===== config.mk =====
export PLATFORM = ihp-sg13g2
export DESIGN_NAME = mmc_fifo_tx_sched
export DESIGN_NICKNAME = d
export VERILOG_FILES = /design/src/rtl/mmc_fifo_pkg.sv /design/src/rtl/mmc_fifo_rr_arb2.sv /design/src/rtl/mmc_fifo_tx_sched.sv
export SDC_FILE = /design/constraint.sdc
export NUM_CORES = 1
export LEC_CHECK = 0
export ABC_AREA = 0
export BUFFER_PORTS_ARGS = -buffer_cell sg13g2_buf_2
export CORE_ASPECT_RATIO = 1.25
export CORE_UTILIZATION = 40
export CTS_CLUSTER_DIAMETER = 80
export DETAILED_ROUTE_END_ITERATION = 16
export PLACE_DENSITY = 0.68
export RECOVER_POWER = 25
export SYNTH_ARGS = -nofsm -noshare
export SYNTH_HDL_FRONTEND = slang
export SYNTH_SLANG_ARGS = --single-unit

===== constraint.sdc =====
create_clock -name iCLOCK -period 1.6 [get_ports iCLOCK]
set_input_delay 0.16 -clock iCLOCK [delete_from_list [all_inputs] [get_ports iCLOCK]]
set_output_delay 0.16 -clock iCLOCK [all_outputs]
set_load 0.005 [all_outputs]

===== src/rtl/mmc_fifo_pkg.sv =====
// mmc_fifo_pkg: shared states, source ids, header layout and header builder for the MMC TX FIFO scheduler
package mmc_fifo_pkg;
  typedef enum logic [1:0] {S_IDLE, S_HDR, S_BODY, S_FLUSH} state_t;
  localparam logic SRC_CMD = 1'b0;
  localparam logic SRC_DAT = 1'b1;
  localparam int HDR_LEN_LSB = 0;
  function automatic logic [63:0] build_hdr(input logic sel, input logic [31:0] len, input int n);
    return {32'd0, len} << HDR_LEN_LSB | 64'(sel) << (n - 1);
  endfunction
endpackage


===== src/rtl/mmc_fifo_rr_arb2.sv =====
// mmc_fifo_rr_arb2: two-way round-robin grant (cmd/dat); last-served moves only on packet completion
// ports: clk, rst_n, req_cmd, req_dat, done, done_src in; grant_valid, grant_src out
module mmc_fifo_rr_arb2
  import mmc_fifo_pkg::*;
(
  input  logic clk,
  input  logic rst_n,
  input  logic req_cmd,
  input  logic req_dat,
  input  logic done,
  input  logic done_src,
  output logic grant_valid,
  output logic grant_src
);
  logic last;
  always_ff @(posedge clk or negedge rst_n)
    if (!rst_n) last <= SRC_DAT;
    else if (done) last <= done_src;
  assign grant_valid = req_cmd | req_dat;
  assign grant_src = (req_cmd && req_dat) ? ~last : req_dat;
endmodule


===== src/rtl/mmc_fifo_tx_sched.sv =====
// mmc_fifo_tx_sched: shares the TX FIFO write port between command and data engines, frames packets, sequences abort/flush
// ports: iCLOCK/inRESET; cmd and dat valid/data/ready streams; iABORT; FIFO wr_en/wr_data/full/reset_sync; oBUSY, oDONE, oDONE_SRC
module mmc_fifo_tx_sched
  import mmc_fifo_pkg::*;
#(
  parameter int N = 16,
  parameter int CMD_WORDS = 3,
  parameter int BLK_WORDS = 256,
  parameter int LEN_N = 9,
  parameter int FLUSH_CYCLES = 4
) (
  input  logic         iCLOCK,
  input  logic         inRESET,
  input  logic         iCMD_VALID,
  input  logic [N-1:0] iCMD_DATA,
  output logic         oCMD_READY,
  input  logic         iDAT_VALID,
  input  logic [N-1:0] iDAT_DATA,
  output logic         oDAT_READY,
  input  logic         iABORT,
  output logic         oFIFO_WR_EN,
  output logic [N-1:0] oFIFO_WR_DATA,
  input  logic         iFIFO_WR_FULL,
  output logic         oFIFO_RESET_SYNC,
  output logic         oBUSY,
  output logic         oDONE,
  output logic         oDONE_SRC
);
  state_t state, state_nxt;
  logic sel, sel_nxt;
  logic [LEN_N-1:0] cnt, cnt_nxt, len;
  logic [N-1:0] hdr, src_data;
  logic grant_valid, grant_src, src_valid, hdr_wr, body_rdy, body_wr, last;
  mmc_fifo_rr_arb2 u_arb (
    .clk(iCLOCK), .rst_n(inRESET), .req_cmd(iCMD_VALID), .req_dat(iDAT_VALID),
    .done(last), .done_src(sel), .grant_valid(grant_valid), .grant_src(grant_src)
  );
  assign len = sel ? LEN_N'(BLK_WORDS) : LEN_N'(CMD_WORDS);
  assign hdr = N'(build_hdr(sel, 32'(len), N));
  assign src_valid = sel ? iDAT_VALID : iCMD_VALID;
  assign src_data = sel ? iDAT_DATA : iCMD_DATA;
  // abort suppresses every write and handshake in its cycle so the requester keeps the word
  assign hdr_wr = state == S_HDR && !iFIFO_WR_FULL && !iABORT;
  assign body_rdy = state == S_BODY && !iFIFO_WR_FULL && !iABORT;
  assign body_wr = body_rdy && src_valid;
  assign last = body_wr && cnt == LEN_N'(1);
  assign oCMD_READY = body_rdy && sel == SRC_CMD;
  assign oDAT_READY = body_rdy && sel == SRC_DAT;
  assign oFIFO_WR_EN = hdr_wr | body_wr;
  assign oFIFO_WR_DATA = hdr_wr ? hdr : body_wr ? src_data : '0;
  assign oBUSY = state != S_IDLE;
  assign oDONE = last;
  assign oDONE_SRC = last & sel;
  always_ff @(posedge iCLOCK or negedge inRESET)
    if (!inRESET) begin
      state <= S_IDLE;
      sel <= SRC_CMD;
      cnt <= '0;
      oFIFO_RESET_SYNC <= 1'b0;
    end else begin
      state <= state_nxt;
      sel <= sel_nxt;
      cnt <= cnt_nxt;
      oFIFO_RESET_SYNC <= iABORT;
    end
  // the word counter doubles as the flush timer while in FLUSH
  always_comb begin
    state_nxt = state;
    sel_nxt = sel;
    cnt_nxt = cnt;
    if (iABORT) begin
      state_nxt = S_FLUSH;
      cnt_nxt = LEN_N'(FLUSH_CYCLES - 1);
    end else
      case (state)
        S_IDLE: if (grant_valid) begin
          state_nxt = S_HDR;
          sel_nxt = grant_src;
          cnt_nxt = grant_src ? LEN_N'(BLK_WORDS) : LEN_N'(CMD_WORDS);
        end
        S_HDR: state_nxt = hdr_wr ? S_BODY : S_HDR;
        S_BODY: if (body_wr) begin
          cnt_nxt = cnt - LEN_N'(1);
          state_nxt = last ? S_IDLE : S_BODY;
        end
        default: begin
          state_nxt = cnt == '0 ? S_IDLE : S_FLUSH;
          cnt_nxt = cnt == '0 ? cnt : cnt - LEN_N'(1);
        end
      endcase
  end
endmodule


==> key figures, run 1 <==
Run status
  – Status: complete, no violations

Placed design
  – Place WS: 352 ps
  – IO buf count: 60
  – Placer Congestion: 0.605
  – DP Cell Count: 243
  – Detail Placement HPWL: 4780 um
  – DP Area: 0.00275 sq mm

Setup path
  – Worst r2r dst: cnt[0]
  – Reg2Reg Depth: 5
  – CP Max Fanout: 7
  – Worst setup EP type: primary output
  – Crit-path slowest cell: dfrbpq_1
  – CP Launch Type: register
  – Most frequent CP cell: buf_1
  – FF-to-FF setup slack: 330 ps
  – RR Startpoint: cnt[2]
  – CP Cell Sequence: nor2b_1 -> nand3_1 -> buf_1 -> buf_1 -> nor2_1 -> buf_2
  – Required @ worst endpoint: 1440 ps
  – WP data arrival: 1280 ps
  – Critical path class: register to primary output
  – Largest stage delay on the critical path: 230 ps

STA
  – Slew Viols, Final: 0
  – Setup violations, final: 0
  – Fin. Hold Viols: 0
  – Fin Setup TNS: 0 ps
  – Final worst slack: 164 ps
  – Max-fanout violation count: 0
  – Fmax: 0.696 GHz
  – Final worst path period share: 0.898
  – Final hold slack: 164 ps
  – Max Clock Skew: 1.23 ps
  – Worst slew pin tran: 400 ps
  – Relative slew slack: 0.840
  – Tmin final: 1440 ps
  – Unrepaired setup endpoints after global routing: no

Final layout
  – Fillers: 338
  – Final net count: 286
  – Syn-to-layout area delta: 27.3%
  – Final Non-Filler Cells: 246
  – Final core utilization: 0.535
  – Finished Cell Area: 0.00279 sq mm
  – Ant diodes: 0
  – Share of layout cells above drive strength 1: 0.260

Global routing
  – Largest net degree at the start of global routing: 9
  – Gr usage total: 0.0648
  – Initial antenna violation count: 0
  – First-pass GRT wire length: 8740 um
  – Vias in the first global route: 1424
  – Gr ovfl total: 0

Logic synthesis
  – Synth top cells by count: nor2_1, a21oi_1, o21ai_1
  – Top-count cell post-synth: nor2_1
  – Syn Area/Cell: 12.3 sq um
  – Synth warn: 1
  – Cell taking the most area after synthesis: dfrbpq_1
  – Dominant synthesized flop cell: dfrbpq_1
  – Syn nets: 217
  – Share of the synthesized area in the top cell type: 0.312
  – Mapped cell area: 0.00220 sq mm
  – Distinct cells, synth: 26
  – Largest cells by area after synthesis: dfrbpq_1, a21oi_1, nor2_1
  – Flops & latches, synth: 14
  – Cells after Synth: 179
  – Sequential area share after synthesis: 0.312

Job
  – Max-cap viol count: 0

Drt
  – Post-detailed-route count of antenna-violating nets: 0
  – Via count: 1374
  – Drt wl/cell: 22.4 um
  – DRC viols: 0
  – Post-Route WL: 5520 um
  – First DRT Iteration DRCs: 38
  – Initial DRT Pass Iterations: 4
  – Drt via density: 5.59

Floorplan
  – FP Rows: 21
  – Die area: 0.0119 sq mm
  – Tapcells: 0
  – Die Y: 118 um
  – I/O pin cnt: 61
  – Die width: 101 um
  – Initial core utilization: 0.421
  – Core Box Area: 0.00522 sq mm

Clocking
  – CTS Sinks: 14
  – CTS Hold Bufs: 0
  – # Post-CTS Setup Buffers: 0
  – CTS clk-pin slew, worst paths: 50 ps
  – CTS tree: built
  – H-tree depth: 1
  – Worst skew pair latency: 180 ps
  – CTS root buf: buf_4
  – Cts repair resizes: 0
  – TritonCTS Buffers: 3
  – CTS Buffer Depth: 2

Min path
  – Sink of the worst hold path: oFIFO_RESET_SYNC
  – Worst hold start: iABORT
  – Hold Path Class: primary input to register
  – Worst Hold Depth: 1

Power
  – Static leakage: 162 nW
  – VDD IR max: 0.00639 V
  – PwrDens: 490 mW/mm^2
  – Total power: 1.37 mW
## power breakdown
group / internal, mW / switching (mW)
clock network: 0.0693 / 0.0712
logic: 0.252 / 0.304
registers: 0.606 / 0.0661
## worst max-delay path by stage
| stage | cells after the start | from | end | slack (ps) |
|---|---|---|---|---|
| after floorplan | 5 | cnt[2] | cnt[0] | 500 |
| after global placement | 7 | iABORT | oFIFO_WR_DATA[6] | 390 |
| after detailed placement | 5 | cnt[2] | cnt[0] | 350 |
| after CTS | 6 | state[1] | oFIFO_WR_DATA[4] | 170 |
| after global routing | 6 | state[1] | oFIFO_WR_DATA[3] | 60 |
| final | 6 | state[1] | oFIFO_WR_DATA[4] | 160 |
## logic make-up (layout without fill, tap and decap cells)
kind of cell / count (synthesis) / after routing / synth area share
buffers and inverters: 17 / 84 / 0.0570
multiplexers: 3 / 3 / 0.0248
flip-flops: 14 / 14 / 0.312
AO/OA/AOI/OAI: 54 / 54 / 0.241
AND/OR/NAND/NOR: 91 / 91 / 0.364
## layout make-up
type                    instances  area, sq um  share of cell area
clock buffers                   3         43.5              0.0156
inverters                       8         45.4              0.0162
multi-input cells             148         1380               0.495
flip-flops and latches         14          686               0.245
repair buffers                 73          635               0.227
## flip-flops by register name, indices dropped and copies added, names as in the netlist
signal / count
sel: 1
oFIFO_RESET_SYNC: 1
u_arb.last: 1
cnt: 9
state: 2
## cells in the final DEF (no fill, tap or decap), drive strengths merged, types with 3 or more instances in the layout
| cell | n |
|---|---|
| a21o | 8 |
| a21oi | 25 |
| a22oi | 3 |
| and2 | 16 |
| buf | 76 |
| dfrbpq | 14 |
| inv | 8 |
| mux2 | 3 |
| nand2 | 12 |
| nand2b | 6 |
| nand3 | 13 |
| nor2 | 27 |
| nor3 | 4 |
| nor4 | 3 |
| o21ai | 17 |
| or2 | 3 |
## per-layer routing
metal | vias up | wire length [um] | track usage | part of all wire
Metal1 | 768 | - | - | -
Metal5 | - | 0 | 0 | 0
Metal3 | 22 | 2340 | 0.0951 | 0.42
Metal4 | 0 | 90 | 0.00124 | 0.016
Metal2 | 584 | 3090 | 0.175 | 0.56
## worst max-delay path: cells and delay by family, from the launching register on
family | cells | cell delay (ps)
buf+inv | 3 | 410
flops | 1 | 230
simple gates | 3 | 460
No activity file was read; power rests on OpenSTA's default activity.
==> run 2: changes to the inputs <==
--- a/config.mk
+++ b/config.mk
@@ -15,4 +15,5 @@
 export RECOVER_POWER = 25
 export SYNTH_ARGS = -nofsm -noshare
 export SYNTH_HDL_FRONTEND = slang
+export SYNTH_HIERARCHICAL = 1
 export SYNTH_SLANG_ARGS = --single-unit
==> key figures, run 2 <==
Setup path
  – CP Launch Type: register
  – CP Max Fanout: 8
  – Required @ worst endpoint: 1440 ps
  – Critical path class: register to primary output
  – WP data arrival: 1300 ps
  – Worst setup EP type: primary output

Drt
  – DRC viols: 0
  – Post-Route WL: 5180 um
  – Post-detailed-route count of antenna-violating nets: 0
  – Initial DRT Pass Iterations: 4
  – Via count: 1325
  – Drt via density: 5.57
  – WL Metal3: 2280 um
  – Top Metal Used: Metal4
  – Drt wl/cell: 21.8 um
  – Routed wl Metal4: 100 um
  – First DRT Iteration DRCs: 58
  – Metal2 Wirelength: 2800 um

STA
  – Final worst slack: 136 ps
  – Final hold slack: 165 ps
  – Final worst path period share: 0.915
  – Relative slew slack: 0.881
  – Worst slew pin tran: 300 ps
  – Fin Setup TNS: 0 ps
  – Slew Viols, Final: 0
  – Max Clock Skew: 3.88 ps
  – Fin. Hold Viols: 0
  – Setup violations, final: 0
  – Max-fanout violation count: 0
  – Fmax: 0.683 GHz
  – Unrepaired setup endpoints after global routing: no
  – Tmin final: 1460 ps

Global routing
  – First-pass GRT wire length: 8010 um
  – Initial antenna violation count: 0
  – Largest net degree at the start of global routing: 9
  – Gr ovfl total: 0
  – Gr usage total: 0.0598
  – Vias in the first global route: 1285

Placed design
  – IO buf count: 60
  – Place WS: 298 ps
  – Detail Placement HPWL: 4450 um
  – Placer Congestion: 0.456
  – DP Area: 0.00269 sq mm

Floorplan
  – Core Box Area: 0.00514 sq mm
  – Die area: 0.0117 sq mm
  – Tapcells: 0
  – Initial core utilization: 0.417
  – Die width: 100 um
  – I/O pin cnt: 61
  – Die Y: 117 um
  – FP Rows: 21

Logic synthesis
  – Synth warn: 4
  – Mapped cell area: 0.00214 sq mm
  – Distinct cells, synth: 26
  – Sequential area share after synthesis: 0.320
  – Syn Area/Cell: 12.6 sq um
  – Syn nets: 208
  – Flops & latches, synth: 14
  – Cell taking the most area after synthesis: dfrbpq_1
  – Share of the synthesized area in the top cell type: 0.320
  – Dominant synthesized flop cell: dfrbpq_1
  – Cells after Synth: 170
  – Largest cells by area after synthesis: dfrbpq_1, a21oi_1, nor2_1
  – Synth top cells by count: a21oi_1, nor2_1, o21ai_1

Final layout
  – Fillers: 332
  – Top reg by flops: cnt
  – Commonest non-fill, non-tap cell in the layout: buf_2
  – Largest regs: cnt x9, state x2
  – Syn-to-layout area delta: 27.4%
  – Final net count: 278
  – Share of layout cells above drive strength 1: 0.294
  – Max reg flops: 9
  – Finished Cell Area: 0.00273 sq mm
  – Ant diodes: 0
  – Most frequent cells in the layout: buf_2, nor2_1, a21oi_1, o21ai_1, nand2_1

Clocking
  – CTS tree: built
  – CTS Hold Bufs: 0
  – CTS Sinks: 14
  – H-tree depth: 1
  – TritonCTS Buffers: 3
  – Worst skew pair latency: 170 ps
  – CTS clk-pin slew, worst paths: 50 ps
  – # Post-CTS Setup Buffers: 0
  – CTS root buf: buf_4
  – CTS Buffer Depth: 2

Power
  – Comb pwr share: 0.342
  – Sw Ratio: 0.312
  – Part of the power in registers: 0.542
  – Clock network fraction of total power: 0.116
  – Total power: 1.21 mW
  – PwrDens: 443 mW/mm^2
  – Static leakage: 158 nW
  – VDD IR max: 0.00609 V
  – Net switching power: 0.378 mW
  – Int Pwr: 0.833 mW

Run status
  – Status: complete, no violations

Job
  – Max-cap viol count: 0

Min path
  – Hold Path Class: primary input to register
run 2: changes by cell type in the layout (fill, tap and decap cells not counted), sizes merged, moves of 2 or more:
cell | before | now
nand2b | 6 | 3
a21oi | 25 | 27
nor4 | 3 | 6
a21o | 8 | 3
and2 | 16 | 6
nand2 | 12 | 15
o21ai | 17 | 19
nor2b | 2 | 14
nand3 | 13 | 5
run 2: final timing paths:
| path | start | depth (start not counted) | slack, ps | to |
|---|---|---|---|---|
| min in group asynchronous | inRESET | 1 | 290 | cnt[8] |
| worst max-delay path | state[1] | 8 | 140 | oFIFO_WR_DATA[8] |
| worst min register to register | u_arb/last | 2 | 310 | u_arb/last |
| worst min-delay path | iABORT | 1 | 170 | oFIFO_RESET_SYNC |
| max in group asynchronous | inRESET | 2 | 1020 | cnt[4] |
| worst max register to register | cnt[0] | 5 | 340 | cnt[0] |
run 2: timing repair:
item	4_1_cts	5_1_grt
hold endpoints to repair	0	0
setup endpoints to repair	0	6
gates resized for setup	0	2
run 2: worst max-delay path, stage by stage, from the launching register on:
cell,delay [ps]
dfrbpq_1,250
nor2b_1,140
buf_1,120
and3_2,180
buf_2,130
and2_1,100
o21ai_1,60
o21ai_1,50
buf_2,90
run 2: power by group through the flow:
stage                     Clock, mW  Sequential (mW)  Combinational [mW]
final                         0.141            0.656               0.414
after detailed placement          0            0.662               0.409
after floorplan                   0            0.643               0.306
after global routing          0.154            0.667               0.468
after global placement            0            0.662               0.406
after CTS                     0.144            0.655               0.411
run 2: kinds of logic after synthesis:
| logic type | share of synthesized area |
|---|---|
| buf+inv | 0.0652 |
| flops | 0.320 |
| compound gates | 0.225 |
| simple gates | 0.373 |
| mux | 0.0169 |
run 2: area by class of cell:
type / count / area (sq um) / share of cell area
clock buffers: 3 / 43.5 / 0.0159
inverters: 7 / 38.1 / 0.0140
multi-input cells: 140 / 1320 / 0.482
flip-flops and latches: 14 / 686 / 0.251
repair buffers: 74 / 646 / 0.237
run 2: per-stage QoR:
stage	utilization	instances
finish	0.531	238
global route	0.531	238
CTS	0.531	238
detailed placement	0.522	235
global placement	0.522	235
floorplan	-	170
run 2: metal layers:
| metal | GRT usage | vias up |
|---|---|---|
| Metal1 | - | 731 |
| Metal2 | 0.150 | 572 |
| Metal3 | 0.0939 | 22 |
| Metal4 | 0 | 0 |
| Metal5 | 0 | - |
==> run 3: changes to the inputs <==
--- a/config.mk
+++ b/config.mk
@@ -7,7 +7,6 @@
 export LEC_CHECK = 0
 export ABC_AREA = 0
 export BUFFER_PORTS_ARGS = -buffer_cell sg13g2_buf_2
-export CORE_ASPECT_RATIO = 1.25
 export CORE_UTILIZATION = 40
 export CTS_CLUSTER_DIAMETER = 80
 export DETAILED_ROUTE_END_ITERATION = 16
==> key figures, run 3 (same netlist as run 2, synthesis figures left out) <==
Floorplan
  – I/O pin cnt: 61
  – Die Y: 108 um
  – Tapcells: 0
  – Die width: 108 um
  – Die area: 0.0117 sq mm
  – Initial core utilization: 0.435
  – Core Box Area: 0.00493 sq mm
  – FP Rows: 18

Min path
  – Hold Path Class: primary input to register
  – Sink of the worst hold path: oFIFO_RESET_SYNC
  – Worst hold start: iABORT
  – Worst Hold Depth: 1

Clocking
  – CTS Sinks: 14
  – TritonCTS Buffers: 3
  – CTS Buffer Depth: 2
  – CTS root buf: buf_4
  – Worst skew pair latency: 180 ps
  – CTS clk-pin slew, worst paths: 50 ps
  – CTS tree: built
  – H-tree depth: 1

Final layout
  – Most frequent cells in the layout: buf_2, nor2_1, a21oi_1, o21ai_1, buf_1
  – Ant diodes: 0
  – Area of the multi-input gates: 0.00132 sq mm
  – Syn-to-layout area delta: 27.8%
  – Reg area: 686 sq um
  – Top reg by flops: cnt
  – Final net count: 279
  – Commonest non-fill, non-tap cell in the layout: buf_2
  – Largest regs: cnt x9, state x2
  – Fillers: 296
  – Finished Cell Area: 0.00274 sq mm
  – Max reg flops: 9
  – Share of layout cells above drive strength 1: 0.289

Drt
  – Drt wl/cell: 23.3 um
  – First DRT Iteration DRCs: 99
  – Via count: 1355
  – DRC viols: 0
  – Initial DRT Pass Iterations: 4
  – Drt via density: 5.67
  – Metal2 Wirelength: 3190 um
  – Post-detailed-route count of antenna-violating nets: 0
  – Routed wl Metal4: 152 um
  – Post-Route WL: 5560 um
  – WL Metal3: 2220 um

Setup path
  – CP Cell Sequence: nor4_2 -> nand2_1 -> nor3_1 -> and2_1 -> buf_2
  – RR Startpoint: cnt[0]
  – CP Max Fanout: 5
  – CP Launch Type: register
  – Reg2Reg Depth: 5
  – Crit-path slowest cell: nor4_2
  – Largest stage delay on the critical path: 250 ps
  – Critical path class: register to primary output
  – Worst r2r dst: cnt[0]
  – FF-to-FF setup slack: 360 ps
  – WP data arrival: 1300 ps
  – CP startpoint: cnt[5]
  – Worst setup EP type: primary output
  – Required @ worst endpoint: 1440 ps

Global routing
  – Gr usage total: 0.0640
  – First-pass GRT wire length: 8700 um
  – Gr ovfl total: 0
  – Vias in the first global route: 1372
  – Largest net degree at the start of global routing: 9
  – Initial antenna violation count: 0

Power
  – PwrDens: 445 mW/mm^2
  – Static leakage: 150 nW
  – VDD IR max: 0.00321 V

STA
  – Final worst path period share: 0.911
  – Final worst slack: 142 ps
  – Max Clock Skew: 4.64 ps
  – Relative slew slack: 0.887
  – Unrepaired setup endpoints after global routing: no
  – Fin. Hold Viols: 0
  – Slew Viols, Final: 0
  – Setup violations, final: 0
  – Fin Setup TNS: 0 ps
  – Tmin final: 1460 ps
  – Max-fanout violation count: 0
  – Worst slew pin tran: 284 ps
  – Fmax: 0.686 GHz

Placed design
  – Detail Placement HPWL: 4720 um
  – IO buf count: 60
  – DP Area: 0.00268 sq mm
  – Place WS: 174 ps
  – Placer Congestion: 0.577

Run status
  – Status: complete, no violations

Job
  – Max-cap viol count: 0
[run 3: worst max path at each step]
| stage | to | slack [ps] | depth (start not counted) |
|---|---|---|---|
| 2_1_floorplan | oDONE_SRC | 480 | 5 |
| 3_3_place_gp | oFIFO_WR_DATA[10] | 300 | 6 |
| 3_5_place_dp | oFIFO_WR_DATA[9] | 170 | 6 |
| 4_1_cts | oFIFO_WR_DATA[9] | 40 | 6 |
| 5_1_grt | oDONE_SRC | 50 | 5 |
| 6_report | oDONE_SRC | 140 | 5 |
[run 3: repair_timing]
item	CTS	global route
pin swaps	1	1
hold endpoints to repair	0	0
setup buffers	0	2
hold buffers	0	0
setup endpoints to repair	4	9
resized for setup	1	0
[run 3: power by group]
part | internal [mW] | switching (mW)
Sequential | 0.585 | 0.0729
Clock | 0.0694 | 0.0750
Combinational | 0.180 | 0.235
[run 3: area by class of cell]
class                      instances  share of cell area
inverter                           7              0.0139
multi-input combinational        140               0.482
clock buffer                       3              0.0159
sequential                        14               0.250
timing repair buffer              75               0.237
[run 3: metrics by stage]
| stage | total power [mW] | instances | utilization | hold slack [ps] |
|---|---|---|---|---|
| after floorplan | 0.948 | 170 | - | 192 |
| after global placement | 1.06 | 234 | 0.543 | 292 |
| after detailed placement | 1.07 | 234 | 0.543 | 293 |
| after CTS | 1.21 | 237 | 0.553 | 104 |
| after global routing | 1.29 | 239 | 0.555 | 148 |
| final | 1.22 | 239 | 0.555 | 148 |
[run 3: layer usage]
layer | share of wire | vias up | global-route usage
Metal5 | 0 | - | 0
Metal4 | 0.027 | 0 | 0
Metal3 | 0.40 | 28 | 0.0928
Metal2 | 0.57 | 593 | 0.174
Metal1 | - | 734 | -
[run 3: worst max-delay path, delay by kind of cell (launching register included)]
kind	cells	cell delay [ps]
simple gates	4	810
flops	1	230
buf+inv	1	80
